==> config.mk <==
export PLATFORM = asap7
export DESIGN_NAME = iir_zero_mac
export DESIGN_NICKNAME = d
export VERILOG_FILES = /design/src/rtl/iir_zero_mac.sv
export SDC_FILE = /design/constraint.sdc
export NUM_CORES = 1
export LEC_CHECK = 0
export BUFFER_PORTS_ARGS = -buffer_cell BUFx4_ASAP7_75t_R
export CORE_MARGIN = 0.5
export CORE_UTILIZATION = 55
export CORNER = BC
export CTS_BUF_LIST = BUFx16f_ASAP7_75t_R
export CTS_CLUSTER_DIAMETER = 20
export DETAILED_ROUTE_END_ITERATION = 8
export PLACE_DENSITY = 0.77
export SYNTH_ARGS = -nofsm -noshare
export SYNTH_HDL_FRONTEND = slang
export SYNTH_SLANG_ARGS = --single-unit
export TNS_END_PERCENT = 5
==> constraint.sdc <==
# times in ps, capacitances in fF
create_clock -name clk -period 616 [get_ports clk]
set_input_delay 30.8 -clock clk [delete_from_list [all_inputs] [get_ports clk]]
set_output_delay 30.8 -clock clk [all_outputs]
set_load 5 [all_outputs]
==> src/rtl/iir_zero_mac.sv <==
`default_nettype none
// ---------------------------------------------------------------------------
// iir_zero_mac: IIR zero section, b0*x[n] + b1*x[n-1] + b2*x[n-2] on one
// shared 12x12 multiplier over three cycles.  Revision: 1.0
// ---------------------------------------------------------------------------
module iir_zero_mac #(
  parameter logic signed [11:0] B0 = 12'sd25,
  parameter logic signed [11:0] B1 = 12'sd49,
  parameter logic signed [11:0] B2 = 12'sd25
) (
  input  logic        clk,
  input  logic        rst_n,
  input  logic [11:0] Xin,
  input  logic        din_valid,
  output logic        din_ready,
  output logic [25:0] Xout,
  output logic        dout_valid,
  output logic        overrun
);

  typedef enum logic [1:0] {IDLE = 2'd0, M0 = 2'd1, M1 = 2'd2, M2 = 2'd3} state_t;

  state_t             state;
  state_t             state_nxt;
  logic signed [11:0] x0, x1, x2;
  logic signed [25:0] acc;
  logic signed [11:0] mul_a, mul_b;
  logic signed [23:0] prod;
  logic signed [25:0] prod_ext;

  assign din_ready = (state == IDLE);

  always_ff @(posedge clk or posedge rst_n) begin
    if (rst_n) state <= IDLE;
    else       state <= state_nxt;
  end

  always_comb begin
    state_nxt = state;
    case (state)
      IDLE:    if (din_valid) state_nxt = M0;
      M0:      state_nxt = M1;
      M1:      state_nxt = M2;
      M2:      state_nxt = IDLE;
      default: state_nxt = IDLE;
    endcase
  end

  // Operand mux for the shared multiplier; IDLE selection is a don't-care.
  always_comb begin
    mul_a = x0;
    mul_b = B0;
    case (state)
      M1:      begin mul_a = x1; mul_b = B1; end
      M2:      begin mul_a = x2; mul_b = B2; end
      default: begin mul_a = x0; mul_b = B0; end
    endcase
  end

  assign prod     = 24'(mul_a) * 24'(mul_b);
  assign prod_ext = {{2{prod[23]}}, prod};

  always_ff @(posedge clk or posedge rst_n) begin
    if (rst_n) begin
      x0         <= '0;
      x1         <= '0;
      x2         <= '0;
      acc        <= '0;
      Xout       <= '0;
      dout_valid <= 1'b0;
      overrun    <= 1'b0;
    end else begin
      dout_valid <= 1'b0;
      if (din_valid && !din_ready) overrun <= 1'b1;
      case (state)
        IDLE: begin
          if (din_valid) begin
            x2 <= x1;
            x1 <= x0;
            x0 <= $signed(Xin);
          end
        end
        M0: acc <= prod_ext;
        M1: acc <= acc + prod_ext;
        M2: begin
          Xout       <= acc + prod_ext;
          dout_valid <= 1'b1;
        end
        default: ;
      endcase
    end
  end

endmodule
`default_nettype wire

==> load_flow_metrics.sql, run 1 <==
INSERT INTO impl_metrics (metric_group, metric, value, unit) VALUES
('cells_and_area', 'multiInputGateArea', '80.04', 'um2'),
('detailed_routing', 'detailroute.wirelength.m3', '1.356', 'mm'),
('logic_synthesis', 'synth_top_cell_by_area', 'DFFASRHQNx1', ''),
('logic_synthesis', 'cell_count_after_synthesis', '942', ''),
('clock_tree', 'cts.reportedPaths.clkPinSlew', '13', 'ps'),
('sta', 'timing.final.hold_violations', '0', ''),
('logic_synthesis', 'yosys.cell_count.top_type', 'INVx1', ''),
('run_status', 'outcome', 'complete, but fails checks', ''),
('worst_setup_path', 'r2r.worst_path.cells', '23', ''),
('sta', 'max_slew.worst_pin.slew', '184.9', 'ps'),
('detailed_routing', 'antenna_violating_nets_post_route', '0', ''),
('floorplan', 'design.die.area', '254.6', 'um2'),
('worst_setup_path', 'crit_path_launch_type', 'flip-flop', ''),
('sta', 'clock.fmax', '1.619', 'GHz'),
('global_route', 'globalRouteTotalUtil', '0.1226', ''),
('clock_tree', 'clock-sinks', '92', ''),
('sta', 'setup_viol', '3', ''),
('worst_setup_path', 'crit_path_frequent_cell', 'FAx1', ''),
('floorplan', 'rows', '55', ''),
('detailed_routing', 'wl_per_cell', '1.976', 'um'),
('floorplan', 'fp.coreArea', '221.3', 'um2'),
('sta', 'grt_setup_unrepaired', 'true', ''),
('global_route', 'grt_use_m3', '0.2767', ''),
('global_route', 'grtUsagem4', '0.01674', ''),
('run_status', 'failing_checks', 'setup timing', ''),
('logic_synthesis', 'seq_area_frac_synth', '0.2834', ''),
('place', 'place_worst_setup_slack', '-7.596', 'ps'),
('logic_synthesis', 'ys_async_sr_fraction', '1.000', ''),
('cells_and_area', 'seq_area', '34.88', 'um2'),
('place', 'place_congestion', '0.6228', ''),
('global_route', 'grt-ovfl-total', '0', ''),
('global_route', 'busiest_layer', 'M3', ''),
('clock_tree', 'cts.path.max_buffers', '2', ''),
('clock_tree', 'tritoncts_clock_tree', 'done', ''),
('detailed_routing', 'route.detailed.vias_per_inst', '7.387', ''),
('detailed_routing', 'drt_pre_antenna_iters', '4', ''),
('logic_synthesis', 'yosys-top-cells-area', 'DFFASRHQNx1 (28%), XNOR2x2 (6.8%), NAND2x1 (6.0%)', ''),
('place', 'dpl-instance-area', '138.2', 'um2'),
('worst_setup_path', 'path_depth', '23', ''),
('worst_setup_path', 'slowest_stage_cell_cp', 'FAx1', ''),
('run', 'timing.max_cap.violations', '0', ''),
('sta', 'timing.clock.skew', '4.275', 'ps'),
('clock_tree', 'root_buffer', 'BUFx16f', ''),
('logic_synthesis', 'mappedNetlistArea', '123.1', 'um2'),
('hold_path', 'hold_path_startpoint', 'Xin[7]', ''),
('sta', 'final_worst_setup_slack', '-1.629', 'ps'),
('cells_and_area', 'num-nets-final', '1170', ''),
('global_route', 'grt_start_max_net_pins', '63', ''),
('sta', 'post-route-period-util', '1.003', ''),
('cells_and_area', 'insertedDiodeCount', '0', ''),
('sta', 'post-route-min-period', '617.6', 'ps'),
('sta', 'drv_slew', '0', ''),
('worst_setup_path', 'critical_path.top_delay_family', 'adder cells', ''),
('worst_setup_path', 'crit_buf_inv', '4', ''),
('sta', 'holdWs', '9.679', 'ps'),
('floorplan', 'top_level_ports', '44', ''),
('cells_and_area', 'post_route_cells_drive_above_1_share', '0.4191', ''),
('floorplan', 'die_w', '15.96', 'um'),
('global_route', 'first_global_vias', '8267', ''),
('hold_path', 'whs_endpoint', 'x0[7]$_DFFE_PP0P_', ''),
('floorplan', 'die_h', '15.96', 'um'),
('detailed_routing', 'drtIter0Drc', '210', ''),
('place', 'hpwlAfterDp', '1.876', 'mm'),
('clock_tree', 'cts_max_level', '3', ''),
('cells_and_area', 'postLayoutCellArea', '142.8', 'um2'),
('worst_setup_path', 'regToRegSetupSlack', '-2', 'ps'),
('worst_setup_path', 'timing.critical_path.to_type', 'flip-flop', ''),
('detailed_routing', 'wl_m4', '182', 'um'),
('detailed_routing', 'routed-via-count', '9167', ''),
('clock_tree', 'number_of_cts_inserted_buffers', '9', ''),
('worst_setup_path', 'worstReg2RegEnd', 'acc[20]$_DFFE_PP0P_', '');
## cell type report
| cell class | instances | area share |
|---|---|---|
| Clock buffer | 9 | 0.02022 |
| Clock inverter | 6 | 0.003473 |
| Inverter | 94 | 0.02941 |
| Multi-Input combinational cell | 699 | 0.5607 |
| Sequential cell | 92 | 0.2443 |
| Tap cell | 110 | 0.02247 |
| Tie cell | 92 | 0.02819 |
| Timing Repair Buffer | 139 | 0.09121 |
## worst max-delay path by stage
stage / from / endpoint / slack, ps
2_1_floorplan: state[1]$_DFFE_PP0P_ / Xout[21]$_DFFE_PP0P_ / -46
3_5_place_dp: state[0]$_DFFE_PP0P_ / acc[20]$_DFFE_PP0P_ / -8
6_report: state[1]$_DFFE_PP0P_ / acc[20]$_DFFE_PP0P_ / -2
4_1_cts: state[0]$_DFFE_PP0P_ / acc[20]$_DFFE_PP0P_ / -0.6
5_1_grt: state[1]$_DFFE_PP0P_ / acc[15]$_DFFE_PP0P_ / -17
3_3_place_gp: state[0]$_DFFE_PP0P_ / acc[20]$_DFFE_PP0P_ / -3
## state kept, by name, indices dropped and copies added (netlist names)
| register | flops |
|---|---|
| Xout | 26 |
| acc | 26 |
| x0 | 12 |
| x1 | 12 |
| x2 | 12 |
| state | 2 |
| dout_valid | 1 |
| overrun | 1 |
## stage by stage
stage	setup TNS (ps)	std cells	utilization
after global placement	-2.742	1215	0.6244
after detailed placement	-9.203	1215	0.6244
final	-4.520	1241	0.6450
after CTS	-0.6162	1241	0.6447
after floorplan	-850.4	1033	-
after global routing	-212.2	1241	0.6450
## cell families (layout without fill, tap and decap cells)
kind of cell    count (synthesis)  count (layout)  synth area share
compound gates                271             271            0.2594
xor+xnor                       77              77            0.1005
fa+ha+maj                      39              39           0.05818
buf+inv                       150             248           0.06801
flops                          92              92            0.2834
other cells                     1              92         0.0003555
simple gates                  312             312            0.2302
## metal layers
layer | share of wire | vias to the layer above
M1 | - | 3443
M2 | 0.36 | 5202
M3 | 0.55 | 486
M4 | 0.074 | 36
M5 | 0.016 | 0
M6 | 0 | 0
M7 | 0 | -
## placed cells by master, fill, tap and decap left out, types with 7 or more instances in the layout
cell type,count
MAJx2,11
XNOR2x2,52
OA31x2,8
OA211x2,26
NAND2x1,83
BUFx4,43
XOR2x2,24
AOI22x1,9
BUFx16f,9
AND2x2,70
NOR2x1,14
TIEHIx1,92
OR3x1,37
OR4x1,14
INVx1,90
OA22x2,8
OAI21x1,17
FAx1,28
BUFx3,92
AO21x1,70
AND3x1,38
DFFASRHQNx1,92
AND4x1,10
OR5x1,7
OA21x2,71
OR2x2,25
AOI21x1,26
## worst register-to-register path, delay by kind of cell, from the launching register on
family	cells	stage delay, ps
adder cells (fa/ha/maj)	5	182
AO/OA/AOI/OAI	8	164
AND/OR/NAND/NOR	4	77
buffers and inverters	4	76
XOR/XNOR	2	55
flip-flops	1	46
## timing repair
action                     4_1_cts  5_1_grt
pin swaps                       23       18
setup buffers                   11        0
resized for setup                4        2
setup endpoints to repair        7       22
Power of run 1 is not shown: default switching activity piles up to over one toggle a cycle in this logic, so the estimate is an artifact.
==> inputs of run 2 (changes only) <==
--- a/config.mk
+++ b/config.mk
@@ -12,7 +12,7 @@
 export CTS_BUF_LIST = BUFx16f_ASAP7_75t_R
 export CTS_CLUSTER_DIAMETER = 20
 export DETAILED_ROUTE_END_ITERATION = 8
-export PLACE_DENSITY = 0.77
+export PLACE_DENSITY = 0.83
 export SYNTH_ARGS = -nofsm -noshare
 export SYNTH_HDL_FRONTEND = slang
 export SYNTH_SLANG_ARGS = --single-unit
==> load_flow_metrics.sql, run 2 (synthesis results as in run 1) <==
INSERT INTO impl_metrics (metric_group, metric, value, unit) VALUES
('global_route', 'grt_pass1_wl', '3.934', 'mm'),
('global_route', 'first_global_vias', '8371', ''),
('sta', 'holdWs', '11.52', 'ps'),
('detailed_routing', 'wirelength', '2.388', 'mm'),
('global_route', 'grt-ovfl-total', '0', ''),
('cells_and_area', 'layout.cells.most_common_list', 'DFFASRHQNx1 (92), TIEHIx1 (92), INVx1 (89)', ''),
('cells_and_area', 'area.growth.synth_to_final', '16.07', '%'),
('place', 'io_buffer_count', '43', ''),
('clock_tree', 'cts.reportedPaths.clkPinSlew', '11', 'ps'),
('sta', 'drv_slew', '0', ''),
('sta', 'max_slew.worst_pin.slew', '183.8', 'ps'),
('detailed_routing', 'drt_pre_antenna_iters', '4', ''),
('sta', 'worst_relative_slew_slack', '0.4256', ''),
('floorplan', 'top_level_ports', '44', ''),
('cells_and_area', 'stdcell_count', '1238', ''),
('sta', 'timing.final.hold_violations', '0', ''),
('clock_tree', 'tritoncts_clock_tree', 'done', ''),
('worst_setup_path', 'cp_data_required_time', '639', 'ps'),
('detailed_routing', 'antenna_violating_nets_post_route', '0', ''),
('detailed_routing', 'route.detailed.drc', '0', ''),
('detailed_routing', 'drtIter0Drc', '267', ''),
('run', 'timing.max_cap.violations', '0', ''),
('worst_setup_path', 'crit_path_launch_type', 'flip-flop', ''),
('sta', 'post-route-min-period', '615.9', 'ps'),
('hold_path', 'hp-class', 'primary input to flip-flop', ''),
('floorplan', 'fp.coreArea', '221.3', 'um2'),
('cells_and_area', 'insertedDiodeCount', '0', ''),
('clock_tree', 'root_buffer', 'BUFx16f', ''),
('floorplan', 'rows', '55', ''),
('worst_setup_path', 'critical_path.max_fanout', '6', ''),
('sta', 'setup_viol', '0', ''),
('worst_setup_path', 'worstPathArrival', '638', 'ps'),
('detailed_routing', 'wl_per_cell', '1.929', 'um'),
('floorplan', 'die_w', '15.96', 'um'),
('detailed_routing', 'route.detailed.vias_per_inst', '7.341', ''),
('worst_setup_path', 'crit_path_frequent_cell', 'FAx1', ''),
('run_status', 'outcome', 'completed', ''),
('worst_setup_path', 'slowest_stage_cell_cp', 'DFFASRHQNx1', ''),
('clock_tree', 'number_of_cts_inserted_buffers', '9', ''),
('sta', 'clock.fmax', '1.624', 'GHz'),
('detailed_routing', 'routed-via-count', '9088', ''),
('clock_tree', 'cts.path.max_buffers', '2', ''),
('sta', 'timing.clock.skew', '3.492', 'ps'),
('global_route', 'globalRouteTotalUtil', '0.1189', ''),
('floorplan', 'design.die.area', '254.6', 'um2'),
('place', 'place_congestion', '0.5975', ''),
('worst_setup_path', 'timing.critical_path.to_type', 'flip-flop', ''),
('cells_and_area', 'post_route_cells_drive_above_1_share', '0.4211', ''),
('floorplan', 'die_h', '15.96', 'um'),
('worst_setup_path', 'critPathKind', 'flip-flop to flip-flop', ''),
('cells_and_area', 'leading_registers_by_flop_count', 'Xout: 26 flops, acc: 26 flops', ''),
('place', 'hpwlAfterDp', '1.802', 'mm'),
('sta', 'grt_setup_unrepaired', 'true', ''),
('worst_setup_path', 'cp_slowest_stage_delay', '52', 'ps'),
('global_route', 'grt_start_max_net_pins', '56', ''),
('sta', 'final.setup.tns', '0', 'ps'),
('cells_and_area', 'num-nets-final', '1167', ''),
('clock_tree', 'worstSkewPairLatency', '39', 'ps'),
('place', 'count_of_placed_standard_cells_including_taps', '1193', ''),
('clock_tree', 'clock-sinks', '92', ''),
('cells_and_area', 'num-fill-cells', '1118', ''),
('sta', 'post-route-period-util', '0.9999', ''),
('clock_tree', 'cts_max_level', '3', ''),
('floorplan', 'initial_core_util', '0.5560', '');
run 2: changes by cell type in the layout (fill, tap and decap cells not counted), sizes merged:
cell / before / now
BUF: 148 / 145
run 2: cell type report:
| type | count | area, um2 | area share |
|---|---|---|---|
| inverters | 94 | 4.228 | 0.02960 |
| flip-flops and latches | 92 | 34.88 | 0.2442 |
| tie cells | 92 | 4.024 | 0.02817 |
| clock inverters | 6 | 0.4082 | 0.002858 |
| clock buffers | 9 | 2.887 | 0.02021 |
| repair buffers | 136 | 12.98 | 0.09085 |
| multi-input cells | 699 | 80.22 | 0.5617 |
| well taps | 110 | 3.208 | 0.02246 |
run 2: per-stage QoR:
| step | area, um2 | worst slack (ps) | utilization |
|---|---|---|---|
| 6_report | 142.8 | 0.05507 | 0.6453 |
| 5_1_grt | 142.8 | -17.38 | 0.6453 |
| 4_1_cts | 141.6 | -3.133 | 0.6399 |
| 3_5_place_dp | 136.3 | -16.49 | 0.6157 |
| 3_3_place_gp | 136.3 | -2.751 | 0.6157 |
| 2_1_floorplan | 128.0 | -45.96 | - |
run 2: per-layer routing:
layer,up-vias,wire [um],track usage
M1,3436,-,-
M2,5070,805,0.2711
M3,547,1339,0.2675
M4,35,215,0.01674
M5,0,28,0.01734
M6,0,0,0
M7,-,0,0
run 2: worst paths after layout:
path | from | endpoint | slack, ps | cells past startpoint
min reg2reg | overrun$_DFFE_PP0P_ | overrun$_DFFE_PP0P_ | 38 | 1
max | state[0]$_DFFE_PP0P_ | Xout[21]$_DFFE_PP0P_ | 0.06 | 25
min | Xin[8] | x0[8]$_DFFE_PP0P_ | 12 | 2
max reg2reg | state[0]$_DFFE_PP0P_ | Xout[21]$_DFFE_PP0P_ | 0.06 | 25
max in group asynchronous | rst_n | x1[7]$_DFFE_PP0P_ | 472 | 3
min in group asynchronous | rst_n | Xout[23]$_DFFE_PP0P_ | 31 | 2
run 2: critical path: cells and delay by family, from the launching register on:
kind                       cells  cell delay (ps)
DFF                            1               52
and+or+nand+nor                5               78
xor gates and xnor gates       3               92
AOI/OAI and AO/OA             10              201
buffers and inverters          3               42
adders and majority gates      4              129
run 2: what timing repair did:
action                     4_1_cts  5_1_grt
setup buffers                   18       12
pin swaps                       33       30
setup endpoints to repair       22       23
hold buffers                     0        0
gates resized for setup         13        5
Power of run 2 is left out for the same reason.
==> inputs of run 3 (changes only) <==
--- a/config.mk
+++ b/config.mk
@@ -9,10 +9,11 @@
 export CORE_MARGIN = 0.5
 export CORE_UTILIZATION = 55
 export CORNER = BC
-export CTS_BUF_LIST = BUFx16f_ASAP7_75t_R
+export CTS_BUF_LIST = BUFx4_ASAP7_75t_R
 export CTS_CLUSTER_DIAMETER = 20
 export DETAILED_ROUTE_END_ITERATION = 8
 export PLACE_DENSITY = 0.83
+export RECOVER_POWER = 50
 export SYNTH_ARGS = -nofsm -noshare
 export SYNTH_HDL_FRONTEND = slang
 export SYNTH_SLANG_ARGS = --single-unit
==> load_flow_metrics.sql, run 3 (synthesis results as in run 1) <==
INSERT INTO impl_metrics (metric_group, metric, value, unit) VALUES
('run_status', 'outcome', 'complete, but fails checks', ''),
('run_status', 'failing_checks', 'setup timing', ''),
('worst_setup_path', 'cp_data_required_time', '652', 'ps'),
('clock_tree', 'root_buffer', 'BUFx4', ''),
('detailed_routing', 'drtIter0Drc', '221', ''),
('clock_tree', 'cts.path.max_buffers', '2', ''),
('clock_tree', 'tritoncts_clock_tree', 'done', ''),
('worst_setup_path', 'timing.critical_path.to_type', 'flip-flop', ''),
('global_route', 'grt_start_max_net_pins', '56', ''),
('detailed_routing', 'drt_pre_antenna_iters', '4', ''),
('floorplan', 'fp.coreArea', '221.3', 'um2'),
('detailed_routing', 'wirelength', '2.345', 'mm'),
('hold_path', 'hp-class', 'primary input to flip-flop', ''),
('run', 'timing.max_cap.violations', '0', ''),
('detailed_routing', 'routed-via-count', '9040', ''),
('worst_setup_path', 'worstPathCellList', 'BUFx3, BUFx3, OA211x2, NOR2x1, INVx1, FAx1, BUFx3, XOR2x2, NOR2x1, OA211x2, OR4x1, AND3x1, OA31x2, OR5x1, OAI21x1, AO211x2, AO211x2, OA211x2, AND3x1, OA31x2', ''),
('sta', 'clock.fmax', '1.598', 'GHz'),
('detailed_routing', 'antenna_violating_nets_post_route', '0', ''),
('global_route', 'first_global_vias', '8300', ''),
('sta', 'max_slew.worst_pin.slew', '279.7', 'ps'),
('detailed_routing', 'route.detailed.drc', '0', ''),
('place', 'io_buffer_count', '43', ''),
('detailed_routing', 'route.detailed.vias_per_inst', '7.284', ''),
('floorplan', 'top_level_ports', '44', ''),
('global_route', 'grt_pass1_wl', '3.877', 'mm'),
('place', 'place_worst_setup_slack', '-16.49', 'ps'),
('detailed_routing', 'wl_per_cell', '1.890', 'um'),
('worst_setup_path', 'critical_path.top_delay_family', 'compound AO/OA/AOI/OAI gates', ''),
('cells_and_area', 'leading_registers_by_flop_count', 'Xout: 26 flops, acc: 26 flops', ''),
('cells_and_area', 'layout.core_utilization', '0.6357', ''),
('worst_setup_path', 'worstPathArrival', '662', 'ps'),
('cells_and_area', 'stdcell_count', '1241', ''),
('sta', 'final_worst_setup_slack', '-9.951', 'ps'),
('cells_and_area', 'layout.cells.most_common_list', 'DFFASRHQNx1 (92), TIEHIx1 (92), INVx1 (90)', ''),
('worst_setup_path', 'critical_path.max_fanout', '55', ''),
('worst_setup_path', 'crit_path_launch_type', 'flip-flop', ''),
('clock_tree', 'cts.reportedPaths.clkPinSlew', '21', 'ps'),
('global_route', 'globalRouteTotalUtil', '0.1166', ''),
('floorplan', 'initial_core_util', '0.5560', ''),
('place', 'place_congestion', '0.5975', ''),
('worst_setup_path', 'cp_slowest_stage_delay', '55', 'ps'),
('worst_setup_path', 'slowest_stage_cell_cp', 'DFFASRHQNx1', ''),
('clock_tree', 'worstSkewPairLatency', '50', 'ps'),
('sta', 'grt_setup_unrepaired', 'true', ''),
('sta', 'drv_slew', '0', ''),
('place', 'count_of_placed_standard_cells_including_taps', '1193', ''),
('cells_and_area', 'num-nets-final', '1170', ''),
('clock_tree', 'number_of_cts_inserted_buffers', '9', ''),
('sta', 'post-route-period-util', '1.016', ''),
('sta', 'post-route-min-period', '626.0', 'ps'),
('floorplan', 'die_w', '15.96', 'um'),
('sta', 'setup_viol', '11', ''),
('sta', 'timing.clock.skew', '3.928', 'ps'),
('cells_and_area', 'area.growth.synth_to_final', '14.34', '%'),
('clock_tree', 'clock-sinks', '92', ''),
('sta', 'timing.final.hold_violations', '0', ''),
('global_route', 'grt-ovfl-total', '0', ''),
('worst_setup_path', 'critPathKind', 'flip-flop to flip-flop', ''),
('cells_and_area', 'insertedDiodeCount', '0', ''),
('place', 'hpwlAfterDp', '1.802', 'mm'),
('floorplan', 'design.die.area', '254.6', 'um2'),
('floorplan', 'die_h', '15.96', 'um'),
('cells_and_area', 'post_route_cells_drive_above_1_share', '0.4191', ''),
('floorplan', 'rows', '55', ''),
('clock_tree', 'cts_max_level', '3', ''),
('sta', 'worst_relative_slew_slack', '0.1261', ''),
('worst_setup_path', 'crit_buf_inv', '4', '');
## run 3: cell types whose count changed in the layout (fill, tap and decap cells not counted), sizes merged
cell / change
BUF: +4
INV: -1
## run 3: stage by stage
| step | hold WS (ps) | setup TNS, ps | cell area [um2] |
|---|---|---|---|
| after CTS | 7.922 | -15.81 | 139.3 |
| final | 9.787 | -35.42 | 140.7 |
| after global routing | 7.576 | -335.6 | 140.7 |
| after floorplan | 31.53 | -850.4 | 128.0 |
| after detailed placement | 37.60 | -159.7 | 136.3 |
| after global placement | 37.19 | -14.79 | 136.3 |
## run 3: area by class of cell
class	instances	area (um2)
fillers	1152	80.63
tie cells	92	4.024
multi-input cells	699	80.06
clock buffers	10	1.021
well taps	110	3.208
inverters	94	4.199
flip-flops and latches	92	34.88
clock inverters	5	0.3645
repair buffers	139	12.95
## run 3: path summary, 6_finish.rpt
kind	to	start	slack (ps)	cells after the start
max	acc[20]$_DFFE_PP0P_	state[0]$_DFFE_PP0P_	-10	20
min	x0[4]$_DFFE_PP0P_	Xin[4]	10	3
max reg2reg	acc[20]$_DFFE_PP0P_	state[0]$_DFFE_PP0P_	-10	20
min reg2reg	overrun$_DFFE_PP0P_	overrun$_DFFE_PP0P_	38	1
max in group asynchronous	x1[7]$_DFFE_PP0P_	rst_n	407	3
min in group asynchronous	Xout[23]$_DFFE_PP0P_	rst_n	56	2
## run 3: per-layer routing
| layer | up-vias | GRT usage | wire length, um |
|---|---|---|---|
| M1 | 3441 | - | - |
| M4 | 25 | 0.01753 | 201 |
| M6 | 0 | 0 | 0 |
| M5 | 0 | 0.01537 | 22 |
| M3 | 507 | 0.2623 | 1316 |
| M2 | 5067 | 0.2668 | 804 |
| M7 | - | 0 | 0 |
## run 3: worst reg2reg max path, delay by kind of cell (launching register included)
kind / cells / stage delay (ps)
compound gates: 8 / 241
simple gates: 6 / 137
buf+inv: 4 / 102
flops: 1 / 55
fa+ha+maj: 1 / 48
xor+xnor: 1 / 30
## run 3: timing repair
action / 4_1_cts / 5_1_grt
gates cloned: 0 / 0
pin swaps: 12 / 36
setup buffers: 8 / 13
gates resized for setup: 1 / 11
hold buffers: 12 / 0
hold endpoints to repair: 13 / 0
endpoints found under the setup margin: 20 / 23
Power of run 3 is left out for the same reason.
